<file path="config.mk">
export PLATFORM = asap7
export DESIGN_NAME = dynamic_display_scan
export DESIGN_NICKNAME = d
export VERILOG_FILES = /design/src/rtl/dynamic_display_scan.sv
export SDC_FILE = /design/constraint.sdc
export NUM_CORES = 1
export LEC_CHECK = 0
export ABC_AREA = 1
export BUFFER_PORTS_ARGS = -buffer_cell BUFx3_ASAP7_75t_R
export CORE_MARGIN = 1
export CORE_UTILIZATION = 45
export CORNER = TC
export CTS_BUF_LIST = BUFx8_ASAP7_75t_R
export DETAILED_ROUTE_END_ITERATION = 8
export SYNTH_ARGS = -nofsm -noshare
export SYNTH_HDL_FRONTEND = slang
export SYNTH_HIERARCHICAL = 1
export SYNTH_MINIMUM_KEEP_SIZE = 0
export SYNTH_SLANG_ARGS = --single-unit
</file>
<file path="constraint.sdc">
# times in ps, capacitances in fF
create_clock -name clk_i -period 570 [get_ports clk_i]
set_input_delay 114 -clock clk_i [delete_from_list [all_inputs] [get_ports clk_i]]
set_output_delay 114 -clock clk_i [all_outputs]
set_load 10 [all_outputs]
</file>
<file path="src/rtl/dynamic_display_scan.sv">
// Scan driver for two 4-digit 7-segment units: double-buffered ASCII text,
// frame-aligned commits and a blanking gap at the head of every digit slot.

module dds_unit (
    input  logic        clk_i,
    input  logic        rst_ni,
    input  logic        wr_en_i,
    input  logic [31:0] wr_data_i,
    input  logic        commit_i,
    input  logic        drive_i,
    input  logic [1:0]  dig_i,
    output logic [7:0]  seg_o,
    output logic [3:0]  gate_o,
    output logic        dirty_o
);
    localparam logic [31:0] SPACES = 32'h20202020;

    logic [31:0] pending_q, pending_d;
    logic [31:0] active_q, active_d;
    logic        dirty_q, dirty_d;
    logic [7:0]  char_sel;

    // Active-high {dp,g,f,e,d,c,b,a}; anything not listed is blank.
    function automatic logic [7:0] seg_decode(input logic [7:0] ch);
        logic [7:0] s;
        case (ch)
            8'h30: s = 8'h3F;
            8'h31: s = 8'h06;
            8'h32: s = 8'h5B;
            8'h33: s = 8'h4F;
            8'h34: s = 8'h66;
            8'h35: s = 8'h6D;
            8'h36: s = 8'h7D;
            8'h37: s = 8'h07;
            8'h38: s = 8'h7F;
            8'h39: s = 8'h6F;
            8'h41: s = 8'h77;
            8'h42: s = 8'h7C;
            8'h43: s = 8'h39;
            8'h44: s = 8'h5E;
            8'h45: s = 8'h79;
            8'h46: s = 8'h71;
            8'h2D: s = 8'h40;
            8'h5F: s = 8'h08;
            8'h2E: s = 8'h80;
            default: s = 8'h00;
        endcase
        return s;
    endfunction

    // A write in the commit cycle wins the pending slot and keeps dirty set,
    // while the commit itself still takes the previous pending word.
    always_comb begin
        pending_d = pending_q;
        active_d  = active_q;
        dirty_d   = dirty_q;
        if (commit_i && dirty_q) active_d = pending_q;
        if (commit_i) dirty_d = 1'b0;
        if (wr_en_i) begin
            pending_d = wr_data_i;
            dirty_d   = 1'b1;
        end
    end

    always_ff @(posedge clk_i or negedge rst_ni) begin
        if (!rst_ni) begin
            pending_q <= SPACES;
            active_q  <= SPACES;
            dirty_q   <= 1'b0;
        end else begin
            pending_q <= pending_d;
            active_q  <= active_d;
            dirty_q   <= dirty_d;
        end
    end

    always_comb begin
        case (dig_i)
            2'd0:    char_sel = active_q[31:24];
            2'd1:    char_sel = active_q[23:16];
            2'd2:    char_sel = active_q[15:8];
            default: char_sel = active_q[7:0];
        endcase
    end

    always_comb begin
        seg_o  = 8'hFF;
        gate_o = 4'hF;
        if (drive_i) begin
            seg_o  = ~seg_decode(char_sel);
            gate_o = ~(4'b0001 << dig_i);
        end
    end

    assign dirty_o = dirty_q;
endmodule

module dynamic_display_scan #(
    parameter int unsigned BLANK_CYCLES = 16,
    parameter logic [27:0] DEF_PERIOD   = 28'h3000
) (
    input  logic        clk_i,
    input  logic        rst_ni,
    input  logic        wrValid_i,
    input  logic        wrIndex_i,
    input  logic [31:0] wrData_i,
    input  logic [27:0] period_i,
    output logic [15:0] segOut_o,
    output logic [7:0]  gateOut_o,
    output logic        frameStart_o,
    output logic [1:0]  dirty_o
);
    localparam int          NUM_UNITS = 2;
    localparam logic [27:0] BLANK_M1  = 28'(BLANK_CYCLES - 1);
    localparam logic [27:0] MIN_PER   = 28'(BLANK_CYCLES + 1);

    typedef enum logic {BLANK, DRIVE} state_e;

    state_e      state_q, state_d;
    logic [27:0] cnt_q, cnt_d;
    logic [1:0]  dig_q, dig_d;
    logic [27:0] eff_q, eff_d;
    logic [15:0] seg_q, seg_d;
    logic [7:0]  gate_q, gate_d;
    logic        frame_q, frame_d;
    logic [27:0] per_pick;
    logic        slot_end;

    function automatic logic [27:0] clamp_period(input logic [27:0] p);
        return (p < MIN_PER) ? MIN_PER : p;
    endfunction

    assign per_pick = (period_i == 28'd0) ? DEF_PERIOD : period_i;
    assign slot_end = (state_q == DRIVE) && (cnt_q == eff_q - 28'd1);

    // State, slot counter and registered outputs.
    always_ff @(posedge clk_i or negedge rst_ni) begin
        if (!rst_ni) begin
            state_q <= BLANK;
            cnt_q   <= 28'd0;
            dig_q   <= 2'd0;
            eff_q   <= clamp_period(DEF_PERIOD);
            seg_q   <= 16'hFFFF;
            gate_q  <= 8'hFF;
            frame_q <= 1'b0;
        end else begin
            state_q <= state_d;
            cnt_q   <= cnt_d;
            dig_q   <= dig_d;
            eff_q   <= eff_d;
            seg_q   <= seg_d;
            gate_q  <= gate_d;
            frame_q <= frame_d;
        end
    end

    // Slot length is sampled once at slot start so a mid-slot period change
    // cannot stretch or truncate the slot already in progress.
    always_comb begin
        state_d = state_q;
        cnt_d   = cnt_q + 28'd1;
        dig_d   = dig_q;
        eff_d   = (cnt_q == 28'd0) ? clamp_period(per_pick) : eff_q;
        case (state_q)
            BLANK: if (cnt_q == BLANK_M1) state_d = DRIVE;
            DRIVE: if (slot_end) begin
                state_d = BLANK;
                cnt_d   = 28'd0;
                dig_d   = dig_q + 2'd1;
            end
            default: state_d = BLANK;
        endcase
    end

    for (genvar n = 0; n < NUM_UNITS; n++) begin : g_unit
        dds_unit u_unit (
            .clk_i     (clk_i),
            .rst_ni    (rst_ni),
            .wr_en_i   (wrValid_i && (wrIndex_i == 1'(n))),
            .wr_data_i (wrData_i),
            .commit_i  (frame_q),
            .drive_i   (state_q == DRIVE),
            .dig_i     (dig_q),
            .seg_o     (seg_d[n*8 +: 8]),
            .gate_o    (gate_d[n*4 +: 4]),
            .dirty_o   (dirty_o[n])
        );
    end

    assign frame_d = (cnt_q == 28'd0) && (dig_q == 2'd0);

    assign segOut_o     = seg_q;
    assign gateOut_o    = gate_q;
    assign frameStart_o = frame_q;
endmodule

</file>
---- After elaboration in Yosys (flattened, before gate mapping) ----
Cells that the tools add are included.
Widths: inputs -> output; s select.
storage, ports and cells
  flip-flop bits (word level) ............. 214
  latch bits .............................. 0
  bits in writable memories ............... 0
  ROM bits ................................ 0
  input bits .............................. 64
  memories ................................ 0
operators by class
  $add $sub $neg .......................... 3
  multipliers ............................. 0
  div/mod/pow operators ................... 0
  order comparisons ....................... 1
  equality and inequality tests ........... 42
  shift-type cells ........................ 1
  muxes and demuxes ....................... 19
  bitwise gates (word level) .............. 5
  reduce and logical (&&, ||, !) cells .... 12
operators with widths
  cell                   number
  $pmux 8 s19            2
  $eq 8x6->1 const B     24
  $eq 8x7->1 const B     14
  $mux 28                4
  $logic_not 28->1       2
  $pmux 8 s3             2
  $mux 8                 4
  $add 28x1->28 const B  1
  $eq 28x28->1           1
  $eq 28x4->1 const B    1
  $lt 28x5->1 const B    1
  $sub 28x1->28 const B  1
  $not 8->8              2
  $logic_and 1x1->1      6
  $mux 1                 5
  $mux 4                 1
  $not 4->4              1
  $reduce_bool 2->1      2
  $shl 1x2->4 const A    1
  $add 2x1->2 const B    1
  $eq 2x1->1 const B     1
  $eq 2x2->1 const B     1
  $logic_not 2->1        1
  $not 1->1              2
  other kinds (2)        2

---- Depth between registers and ports, before layout ----
Gate-level depths: netlist (run 1).
  depth after elaboration ................. 7
  mapped depth ............................ 14
  mapped depth without buffers ............ 13

---- Modules after synthesis ----
The synthesis (run 1) kept the hierarchy.
by module, submodules not included
  module                instances  cells each  area an instance (µm²)  sequential area each (µm²)
  dds_unit              2          432         59.486                  24.640
  dynamic_display_scan  1          565         81.867                  31.843

---- Worst setup path after synthesis (run 1) ----
OpenSTA, ideal clock, no wires.
  path kind ............................... register to register
  from .................................... register eff_q[5]
  to ...................................... register cnt_q[11]
  arrival time ............................ 386.2 ps
  path slack .............................. 158.3 ps
  stages on the path, launching flop included .. 13
  cells stage by stage .................... DFFASRHQNx1 NAND2x1 NOR2x1 NAND2x2 NOR2x2 NAND3x2 XNOR2x2 NAND3x1 NOR2x2 NAND2x2 NOR2x2 BUFx12f NOR3x2
on the way
  word-level cells in the longest chain between the ends .. 5
ends and longest elaborated chain
  item                      RTL line  RTL
  start: declaration        122       logic [27:0] eff_q, eff_d;
  start signal: assignment  142       eff_q <= clamp_period(DEF_PERIOD);
  $sub 28x1->28             134       assign slot_end = (state_q == DRIVE) && (cnt_q == eff_q - 28'd1);
  $eq 28x28->1              134
  $logic_and 1x1->1         134
  $mux 28                   166       DRIVE: if (slot_end) begin
  $mux 28                   164       case (state_q)
  net cnt_d[11]             120       logic [27:0] cnt_q, cnt_d;
  end signal: assignment    148       cnt_q <= cnt_d;
  end: declaration          120
The timed path passes the listed nets, and every way through them passes these cells.
A chain may end at the register's enable or synchronous reset.

---- Worst setup path after layout (run 1) ----
  from .................................... register dig_q[0]
  to ...................................... register seg_q[0] (netlist: segOut_o[0])
on the way
  word-level cells in the longest chain between the ends .. 7
  elaborated cells on any way between the ends .. 27
  classes of those cells .................. eq/ne (21); mux (4); bitwise (1); reduce/logical (1)
ends and longest elaborated chain
  item                                      RTL line  RTL
  start: declaration                        121       logic [1:0] dig_q, dig_d;
  start signal: assignment                  149       dig_q <= dig_d;
  $eq 2x2->1 (tied with other cells)        78        case (dig_i)
  $pmux 8 s3 (*)                            78
  $eq 8x6->1 or $eq 8x7->1 (tied branches)  26        case (ch)
  $pmux 8 s19 (*)                           26
  $mux 8 (*)                                89        if (drive_i) begin
  $not 8->8 (*)                             90        seg_o = ~seg_decode(char_sel);
  $mux 8 (*)                                89
  net seg_d[0]                              123       logic [15:0] seg_q, seg_d;
  end signal: assignment                    151       seg_q <= seg_d;
  end: declaration                          123
The timed path passes the listed nets; every way through them passes the cells marked *. The select of a mux whose other input is x is not followed.

==> results of run 1 <==
-- through the flow --
| step | cell area (um2) | total power [W] | cells | utilization [%] |
|---|---|---|---|---|
| 4_1_cts | 226 | 0.000995 | 1903 | 51.6 |
| 3_3_place_gp | 218 | 0.000583 | 1853 | 49.8 |
| 2_1_floorplan | 210 | 0.000541 | 1640 | - |
| 6_report | 226 | 0.000989 | 1904 | 51.7 |
| 3_5_place_dp | 218 | 0.000583 | 1853 | 49.8 |
| 5_1_grt | 226 | 0.00102 | 1904 | 51.7 |
-- layout make-up --
cell class	count	share of cell area, %
flip-flops and latches	214	35.8
repair buffers	110	4.56
clock inverters	10	0.399
inverters	167	3.35
tie cells	214	4.13
clock buffers	40	3.09
well taps	154	1.98
multi-input cells	995	46.7
-- cells by family after synthesis --
family | count (synthesis)
AND/OR/NAND/NOR | 672
AO/OA/AOI/OAI | 257
buffers and inverters | 217
flip-flops | 214
XOR/XNOR | 66
other | 3
-- report_power, final --
| part | leakage (nW) | internal [W] | switching, W |
|---|---|---|---|
| logic | 112 | 0.0000678 | 0.000100 |
| registers | 36.5 | 0.000375 | 0.0000340 |
| clock network | 10.2 | 0.000241 | 0.000171 |
-- metal layers --
layer  vias to the layer above  track usage (%)
M1                        4914                -
M2                        7293             23.5
M3                         518             18.1
M4                          87             2.10
M5                           0             1.63
M6                           0                0
M7                           -                0
-- worst paths after layout --
path | cells past startpoint | slack [ps] | endpoint | startpoint
setup / recovery | 12 | 90 | segOut_o[0]$_DFF_PN1_ | dig_q[0]$_DFFE_PN0P_
hold / removal | 1 | 26 | g_unit[1].u_unit/pending_q[28]$_DFFE_PN0P_ | rst_ni
setup reg to reg | 12 | 90 | segOut_o[0]$_DFF_PN1_ | dig_q[0]$_DFFE_PN0P_
hold reg to reg | 1 | 54 | g_unit[0].u_unit/active_q[11]$_DFFE_PN0P_ | g_unit[0].u_unit/pending_q[11]$_DFFE_PN0P_
max in group asynchronous | 3 | 363 | eff_q[11]$_DFFE_PN0P_ | rst_ni
min in group clk_i | 2 | 47 | g_unit[1].u_unit/pending_q[30]$_DFFE_PN0P_ | wrData_i[30]
-- flip-flops by register name, summed over array words and instances, names as in the netlist --
register / cells
g_unit.u_unit/active_q: 64
g_unit.u_unit/pending_q: 64
cnt_q: 28
eff_q: 28
segOut_o: 16
gateOut_o: 8
dig_q: 2
g_unit.u_unit/dirty_o: 2
frameStart_o: 1
state_q: 1
-- layout by cell type, fill, tap and decap left out, types with 22 or more instances in the layout --
cell type,count
NOR2x1,275
AO21x1,150
AND2x2,24
NAND2x2,27
AOI21x1,42
INVx1,161
OAI21x1,55
NOR3x1,49
NOR2x2,29
DFFASRHQNx1,214
XOR2x2,47
NAND2x1,160
BUFx3,104
AND3x1,37
TIEHIx1,214
NAND3x1,22
BUFx8,40
==> run metrics, run 1 <==
post-route setup TNS 0 ps; number of synthesis warnings 34; Reg area 81.1 um2; worst-skew pair later-pin latency 87 ps; Post-CTS Setup Inserts 0; Worst-Margin Slew 219 ps; Synth Register Bits 214; Worst Path Class, Setup reg2reg; xor/xnor cell area share of the yosys netlist 5.28%; DR WL M4 305 um; Routed WL 4.08 mm; CTS Buf Count 28; Final Hold Viols 0; Vias/cell 6.73; Pins Over Slew Limit 0; Worst Path Buf+Inv 2; Initial Utilization 45.9%; CP top delay family simple AND/OR/NAND/NOR gates; syn avg cell area 0.141 um2; Avg WL per Cell 2.14 um; WL M3 1.96 mm; Fillers 2311; Critical Path AT 543 ps; Critical Path RT 633 ps; hold_ws 25.9 ps; die area 535 um2; initial drt markers 258; min cycle time layout 480 ps; worst vdd ir 3.03 mV; Die Y 23.1 um; Worst Setup Start Kind register; Pleak 159 nW; Sinks on Clock Net 214; wl on M2 1.71 mm; maximum clock rate 2.08 GHz; FFs w/ async S/R, synth 100%; IO Port Bufs 90; global-route wire length before repair 6.37 mm; Final WS setup 90.3 ps; Post-DP HPWL 3.06 mm; vias in the first global route 11.8k; pre-CTS WS 95.6 ps; num rows 77; Synth-to-Final Area Change 12.7%; Final nets 1794; status completed; # setup viols final 0; Slowest cell on crit path DFFASRHQNx1; HP Class in2async; adder-cell share of the synthesized area 0%; largest net degree at the start of global routing 89; Seq/Total Area, Yosys 40.4%; Residual DRC 0; DRT Pass-1 Iters 4; Commonest cells post-synth 275 x NOR2x1, 214 x DFFASRHQNx1, 161 x INVx1, 160 x NAND2x1, 150 x AO21x1; Worst Path Max Fanout 16; fraction of the mapped netlist area in simple logic gates 34.6%; htree depth 1; Yosys top cell by area DFFASRHQNx1; Final Wtd Congestion 0.584; Routed Antenna Nets 0; Cell Area, Synth 201 um2; Primary FF master, synth DFFASRHQNx1; fin crit share 84.2%; share of post-route cells with drive strength above 1 18.8%; Root Driver BUFx8; Max-cap violations 0; dominant cells by area after synthesis DFFASRHQNx1 40%, NOR2x1 12%, NAND2x1 7.0%, AO21x1 6.5%, NOR3x1 3.9%; CP max stage delay 77 ps; IO Count 91; critical-path cell list INVx2 > BUFx3 > NOR2x1 > NAND2x1 > NAND2x1 > NOR2x1 > NOR2x1 > NAND2x2 > NOR2x1 > AOI21x1 > NAND2x2 > OAI21x1; Top cell by count, worst path NOR2x1; routed via count 12.8k; CTS tree done; PwrDens 4370 mW/mm2; overall routing resource usage 9.25%; remaining global-route overflow 0; hold_buf cts 0; area of the multi-input gates 106 um2; Setup Skew 8.14 ps; diode count 0; Distinct cells, synth 34; DR top layer M5; Clock transition at path regs 15 ps; Slew HR 31.5%; largest family of logic cells by synthesized area simple AND/OR/NAND/NOR gates; post-synth top area share 40.4%; post-synthesis cell count 1429; unrepaired setup endpoints after global routing false; CTS Buffer Depth 3; post-CTS resize count 0; area of the core 438 um2; Chip Width 23.1 um; Crit. End Element register; Compound-Gate Fraction of Synth Area 12.7%; most common cell in the netlist NOR2x1
Note: power is estimated with default switching activity, not from simulation.
==> run 2, diff against run 1 <==
==> constraint.sdc (replaced) <==
# times in ps, capacitances in fF
create_clock -name clk_i -period 490 [get_ports clk_i]
set_input_delay 98 -clock clk_i [delete_from_list [all_inputs] [get_ports clk_i]]
set_output_delay 98 -clock clk_i [all_outputs]
set_load 10 [all_outputs]
==> run 2 against run 1 <==
Effect of this change: sequential power increased by 16%; wire length is 1.3% higher; worst setup slack worse by 62 ps; utilization increased by 0.15 points; first-iteration DRC count grew 10%; clock power rose by 9.7%; die area unchanged; critical path type unchanged; largest cell class unchanged; largest power group is now sequential cells.
==> run metrics, run 2 (synthesis gave the netlist of run 1 again) <==
Routed Antenna Nets 0 (unchanged); PwrDens 4960 mW/mm2 (+13%); die area 535 um2 (unchanged); Chip Width 23.1 um (unchanged); largest net degree at the start of global routing 66 (-26%); Setup Skew 7.79 ps (-0.349 ps); DRT Pass-1 Iters 3 (-1); Root Driver BUFx8; Die Y 23.1 um (unchanged); area of the core 438 um2 (unchanged); Synth-to-Final Area Change 13.1%; Avg WL per Cell 2.16 um (+0.74%); Initial Utilization 45.9% (unchanged); Slew HR 27.8% (-3.7 points); routed via count 12.9k (+1.1%); Worst Path Class, Setup reg2reg; most common cell after layout, fill and taps aside NOR2x1; # setup viols final 0 (unchanged); Final nets 1803 (+0.50%); worst-skew pair later-pin latency 88 ps (about the same); min cycle time layout 461 ps (-18.2 ps); remaining global-route overflow 0 (unchanged); CTS Buf Count 28 (unchanged); worst vdd ir 2.46 mV (-19%); share of post-route cells with drive strength above 1 19.3% (+0.51 points); Post-CTS Setup Inserts 0 (unchanged); unrepaired setup endpoints after global routing false; post-route setup TNS 0 ps (unchanged); fin crit share 94.2% (+10 points); CTS tree done; HP Class in2async; hold_ws 3.35 ps (-22.6 ps); Clock transition at path regs 17 ps (about the same); Routed WL 4.14 mm (+1.3%); Crit. End Element register; worst reg2reg setup slack 29 ps (-62 ps); reg2reg path depth 11 (-1); biggest regs g_unit.u_unit/active_q (64), g_unit.u_unit/pending_q (64); Worst Setup Start Kind register; reg2reg end segOut_o[0]$_DFF_PN1_; Critical Path AT 526 ps (-17 ps); overall routing resource usage 9.36% (+0.11 points); initial drt markers 284 (+10%); Worst-Margin Slew 231 ps (+11.9 ps); num rows 77 (unchanged); Fillers 2346 (+1.5%); post-CTS resize count 0 (unchanged); IO Count 91 (unchanged); Pleak 160 nW (+0.68%); Sinks on Clock Net 214 (unchanged); Final Hold Viols 0 (unchanged); Final Wtd Congestion 0.578 (-0.96%); IO Port Bufs 90 (unchanged); CP Launch Point dig_q[0]$_DFFE_PN0P_; CTS Buffer Depth 3 (unchanged); status completed; Vias/cell 6.76 (+0.47%); maximum clock rate 2.17 GHz (+3.9%); Worst Path Max Fanout 25 (+9); Post-DP HPWL 3.16 mm (+3.0%); Residual DRC 0 (unchanged); hold_buf cts 0 (unchanged); Pins Over Slew Limit 0 (unchanged); global-route wire length before repair 6.41 mm (+0.52%); vias in the first global route 11.8k (-0.18%); diode count 0 (unchanged); htree depth 1 (unchanged); most frequent cells in the layout 275 x NOR2x1, 214 x DFFASRHQNx1, 214 x TIEHIx1, 161 x INVx1, 160 x NAND2x1; Max-cap violations 0 (unchanged); FF-to-FF Start dig_q[0]$_DFFE_PN0P_; Critical Path RT 555 ps (-78 ps)
[run 2: routing by layer]
metal  up-vias  global-route usage (%)  wire, um
M1        4934                       -         -
M2        7360                    23.5      1710
M3         566                    18.8      2040
M4          87                    1.92       314
M5           0                    1.47        70
M6           0                       0         0
M7           -                       0         0
[run 2: how the worst max path moves through the flow]
stage                     depth (start not counted)                    end
final                                            11  segOut_o[0]$_DFF_PN1_
after global routing                             12  segOut_o[0]$_DFF_PN1_
after CTS                                        13  segOut_o[0]$_DFF_PN1_
after detailed placement                         12  segOut_o[8]$_DFF_PN1_
after global placement                           12  segOut_o[8]$_DFF_PN1_
after floorplan                                  12    cnt_q[11]$_DFF_PN0_
[run 2: worst max-delay path, stage by stage (launching register included)]
cell,delay (ps)
DFFASRHQNx1,77
INVx2,41
BUFx10,45
NAND2x2,46
NOR2x1,26
AOI21x1,39
NOR2x1,38
NAND2x1,27
NOR2x1,16
AOI21x1,31
NAND2x2,19
OAI21x1,16
[run 2: stage by stage]
step / utilization, % / setup slack (ps) / cells / power, W / instance area (um2)
floorplan: - / 78.3 / 1640 / 0.000629 / 210
global placement: 50.1 / 39.4 / 1863 / 0.000680 / 219
detailed placement: 50.1 / 37.4 / 1863 / 0.000680 / 219
CTS: 51.9 / 35.9 / 1915 / 0.00113 / 227
global route: 51.9 / 15.5 / 1915 / 0.00116 / 227
finish: 51.9 / 28.5 / 1915 / 0.00113 / 227
[run 2: power breakdown]
part           switching, W  total (W)  leakage [nW]  internal (W)
logic              0.000119   0.000198           114     0.0000795
registers         0.0000387   0.000474          36.5      0.000436
clock network      0.000212   0.000453          9.31      0.000241
[run 2: layout make-up]
cell class,count,area [um2],share of cell area (%)
multi-input combinational,995,106,46.5
sequential,214,81.1,35.7
clock buffer,33,5.77,2.54
tie,214,9.36,4.12
clock inverter,19,1.81,0.796
inverter,167,7.60,3.35
tap,154,4.49,1.98
timing repair buffer,119,11.3,4.97
==> run 3, diff against run 2 <==
--- a/config.mk
+++ b/config.mk
@@ -8,10 +8,11 @@
 export ABC_AREA = 1
 export BUFFER_PORTS_ARGS = -buffer_cell BUFx3_ASAP7_75t_R
 export CORE_MARGIN = 1
-export CORE_UTILIZATION = 45
+export CORE_UTILIZATION = 60
 export CORNER = TC
 export CTS_BUF_LIST = BUFx8_ASAP7_75t_R
 export DETAILED_ROUTE_END_ITERATION = 8
+export PLACE_DENSITY = 0.81
 export SYNTH_ARGS = -nofsm -noshare
 export SYNTH_HDL_FRONTEND = slang
 export SYNTH_HIERARCHICAL = 1
==> run 3 against run 2 <==
Effect of this change: flip-flop and latch count unchanged; register-to-register slack improved by 27 ps; fmax grew 6.1%; sequential power is essentially flat; global-route usage increased by 1.8 points; hold slack better by 15 ps; combinational power about the same; critical path type unchanged; largest cell class unchanged; highest routed layer unchanged.
==> run metrics, run 3 (synthesis gave the netlist of run 1 again) <==
Worst Path Max Fanout 11 (-56%); status completed; wl on M2 1.34 mm (-22%); Routed Antenna Nets 0 (unchanged); Root Driver BUFx8; hold_ws 18.4 ps (+15.1 ps); htree depth 1 (unchanged); DRT Pass-1 Iters 4 (+1); biggest regs g_unit.u_unit/active_q (64), g_unit.u_unit/pending_q (64); Max-cap violations 0 (unchanged); Critical Path AT 497 ps (-29 ps); overall routing resource usage 11.2% (+1.8 points); Residual DRC 0 (unchanged); most frequent cells in the layout 275 x NOR2x1, 214 x DFFASRHQNx1, 214 x TIEHIx1, 164 x INVx1, 160 x NAND2x1; Slew HR 30.8% (+3.0 points); HP Class in2async; initial drt markers 340 (+20%); Final Hold Viols 0 (unchanged); Fillers 1735 (-26%); IO Count 91 (unchanged); min cycle time layout 435 ps (-26.7 ps); cell internal pwr 0.000768 W (+1.6%); Avg WL per Cell 2.00 um (-7.3%); unrepaired setup endpoints after global routing false; Pwr Total 0.00112 W (-0.63%); CTS Buf Count 27 (-3.6%); die area 412 um2 (-23%); # setup viols final 0 (unchanged); Sinks on Clock Net 214 (unchanged); Setup Skew 7.16 ps (-0.634 ps); vias in the first global route 12.0k (+2.2%); Crit. End Element register; Critical Path RT 553 ps (-2 ps); post-route setup TNS 0 ps (unchanged); global-route wire length before repair 6.04 mm (-5.8%); diode count 0 (unchanged); WL M3 1.95 mm (-4.4%); Post-CTS Setup Inserts 0 (unchanged); Worst-Margin Slew 221 ps (-9.62 ps); most common cell after layout, fill and taps aside NOR2x1; CTS Buffer Depth 3 (unchanged); CTS tree done; largest net degree at the start of global routing 86 (+30%); routed via count 12.9k (-0.24%); sequential share of power 42.4% (+0.2 points); Vias/cell 6.83 (+1.1%); DR WL M4 387 um (+23%); Clock transition at path regs 15 ps (about the same); Post-DP HPWL 2.91 mm (-7.8%); post-CTS resize count 0 (unchanged); num rows 67 (-13%); Die Y 20.3 um (-12%); Pins Over Slew Limit 0 (unchanged); IO Port Bufs 90 (unchanged); Initial Utilization 60.8% (+15 points); Worst Setup Start Kind register; Gate power share 17.5% (about the same); Routed WL 3.78 mm (-8.5%); worst vdd ir 2.33 mV (-5.0%); hold_buf cts 0 (unchanged); Clock power frac 40.1% (about the same); Final Wtd Congestion 0.587 (+1.5%); worst-skew pair later-pin latency 86 ps (-2 ps); Sw Share 31.3% (-1.5 points); Chip Width 20.3 um (-12%); area of the core 330 um2 (-25%); Switching Power 0.000350 W (-5.1%); Synth-to-Final Area Change 12.2%; Worst Path Class, Setup reg2reg; maximum clock rate 2.30 GHz (+6.1%); share of post-route cells with drive strength above 1 18.9% (-0.40 points); remaining global-route overflow 0 (unchanged); Final nets 1799 (-0.22%); fin crit share 88.7% (-5.4 points); PwrDens 4960 mW/mm2 (+0.13%); Pleak 159 nW (-0.65%)
## run 3: area by class of cell
type                    instances  area, um2  area share (%)
multi-input cells             995        106            46.9
flip-flops and latches        214       81.1            36.0
repair buffers                116       10.6            4.71
tie cells                     214       9.36            4.15
inverters                     167       7.60            3.37
clock buffers                  36       6.30            2.80
well taps                     134       3.91            1.73
clock inverters                14      0.802           0.356
## run 3: layer usage
layer	vias up	global-route usage, %	part of all wire (%)
M1	4925	-	-
M2	7159	27.0	36
M3	740	23.7	51
M4	92	1.79	10
M5	0	2.03	2.7
M6	0	0	0
M7	-	0	0
## run 3: metrics by stage
stage	instances	utilization, %	setup WS, ps	area [um2]
after floorplan	1640	-	78.3	210
after global placement	1840	66.1	66.9	218
after detailed placement	1840	66.1	59.4	218
after CTS	1890	68.2	60.2	225
after global routing	1890	68.2	39.0	225
final	1890	68.2	55.2	225
## run 3: worst paths after layout
kind                                                       startpoint                                   endpoint  slack [ps]  cells after the start
hold / removal                                                 rst_ni  g_unit[0].u_unit/pending_q[0]$_DFFE_PN0P_          18                      1
setup reg to reg                                 dig_q[1]$_DFFE_PN0P_                      segOut_o[0]$_DFF_PN1_          55                     12
min in group clk_i                                       period_i[21]                      eff_q[21]$_DFFE_PN0P_          32                      2
hold reg to reg            g_unit[0].u_unit/pending_q[11]$_DFFE_PN0P_  g_unit[0].u_unit/active_q[11]$_DFFE_PN0P_          54                      1
max in group asynchronous                                      rst_ni                       eff_q[5]$_DFFE_PN0P_         319                      2
setup / recovery                                 dig_q[1]$_DFFE_PN0P_                      segOut_o[0]$_DFF_PN1_          55                     12
## run 3: power groups by stage
| stage | clock [W] | sequential [W] | combinational [W] |
|---|---|---|---|
| floorplan | 0 | 0.000476 | 0.000153 |
| global placement | 0 | 0.000482 | 0.000192 |
| detailed placement | 0 | 0.000482 | 0.000194 |
| CTS | 0.000450 | 0.000475 | 0.000195 |
| global route | 0.000468 | 0.000477 | 0.000205 |
| finish | 0.000448 | 0.000475 | 0.000195 |
## run 3: critical path: stages, from the launching register on
cell	delay, ps
DFFASRHQNx1	71
INVx2	41
BUFx3	47
NOR2x2	35
INVx1	26
OAI21x1	14
OAI21x1	30
NOR2x1	32
NAND2x1	28
NOR2x1	18
AOI21x1	31
NAND2x2	19
OAI21x1	16
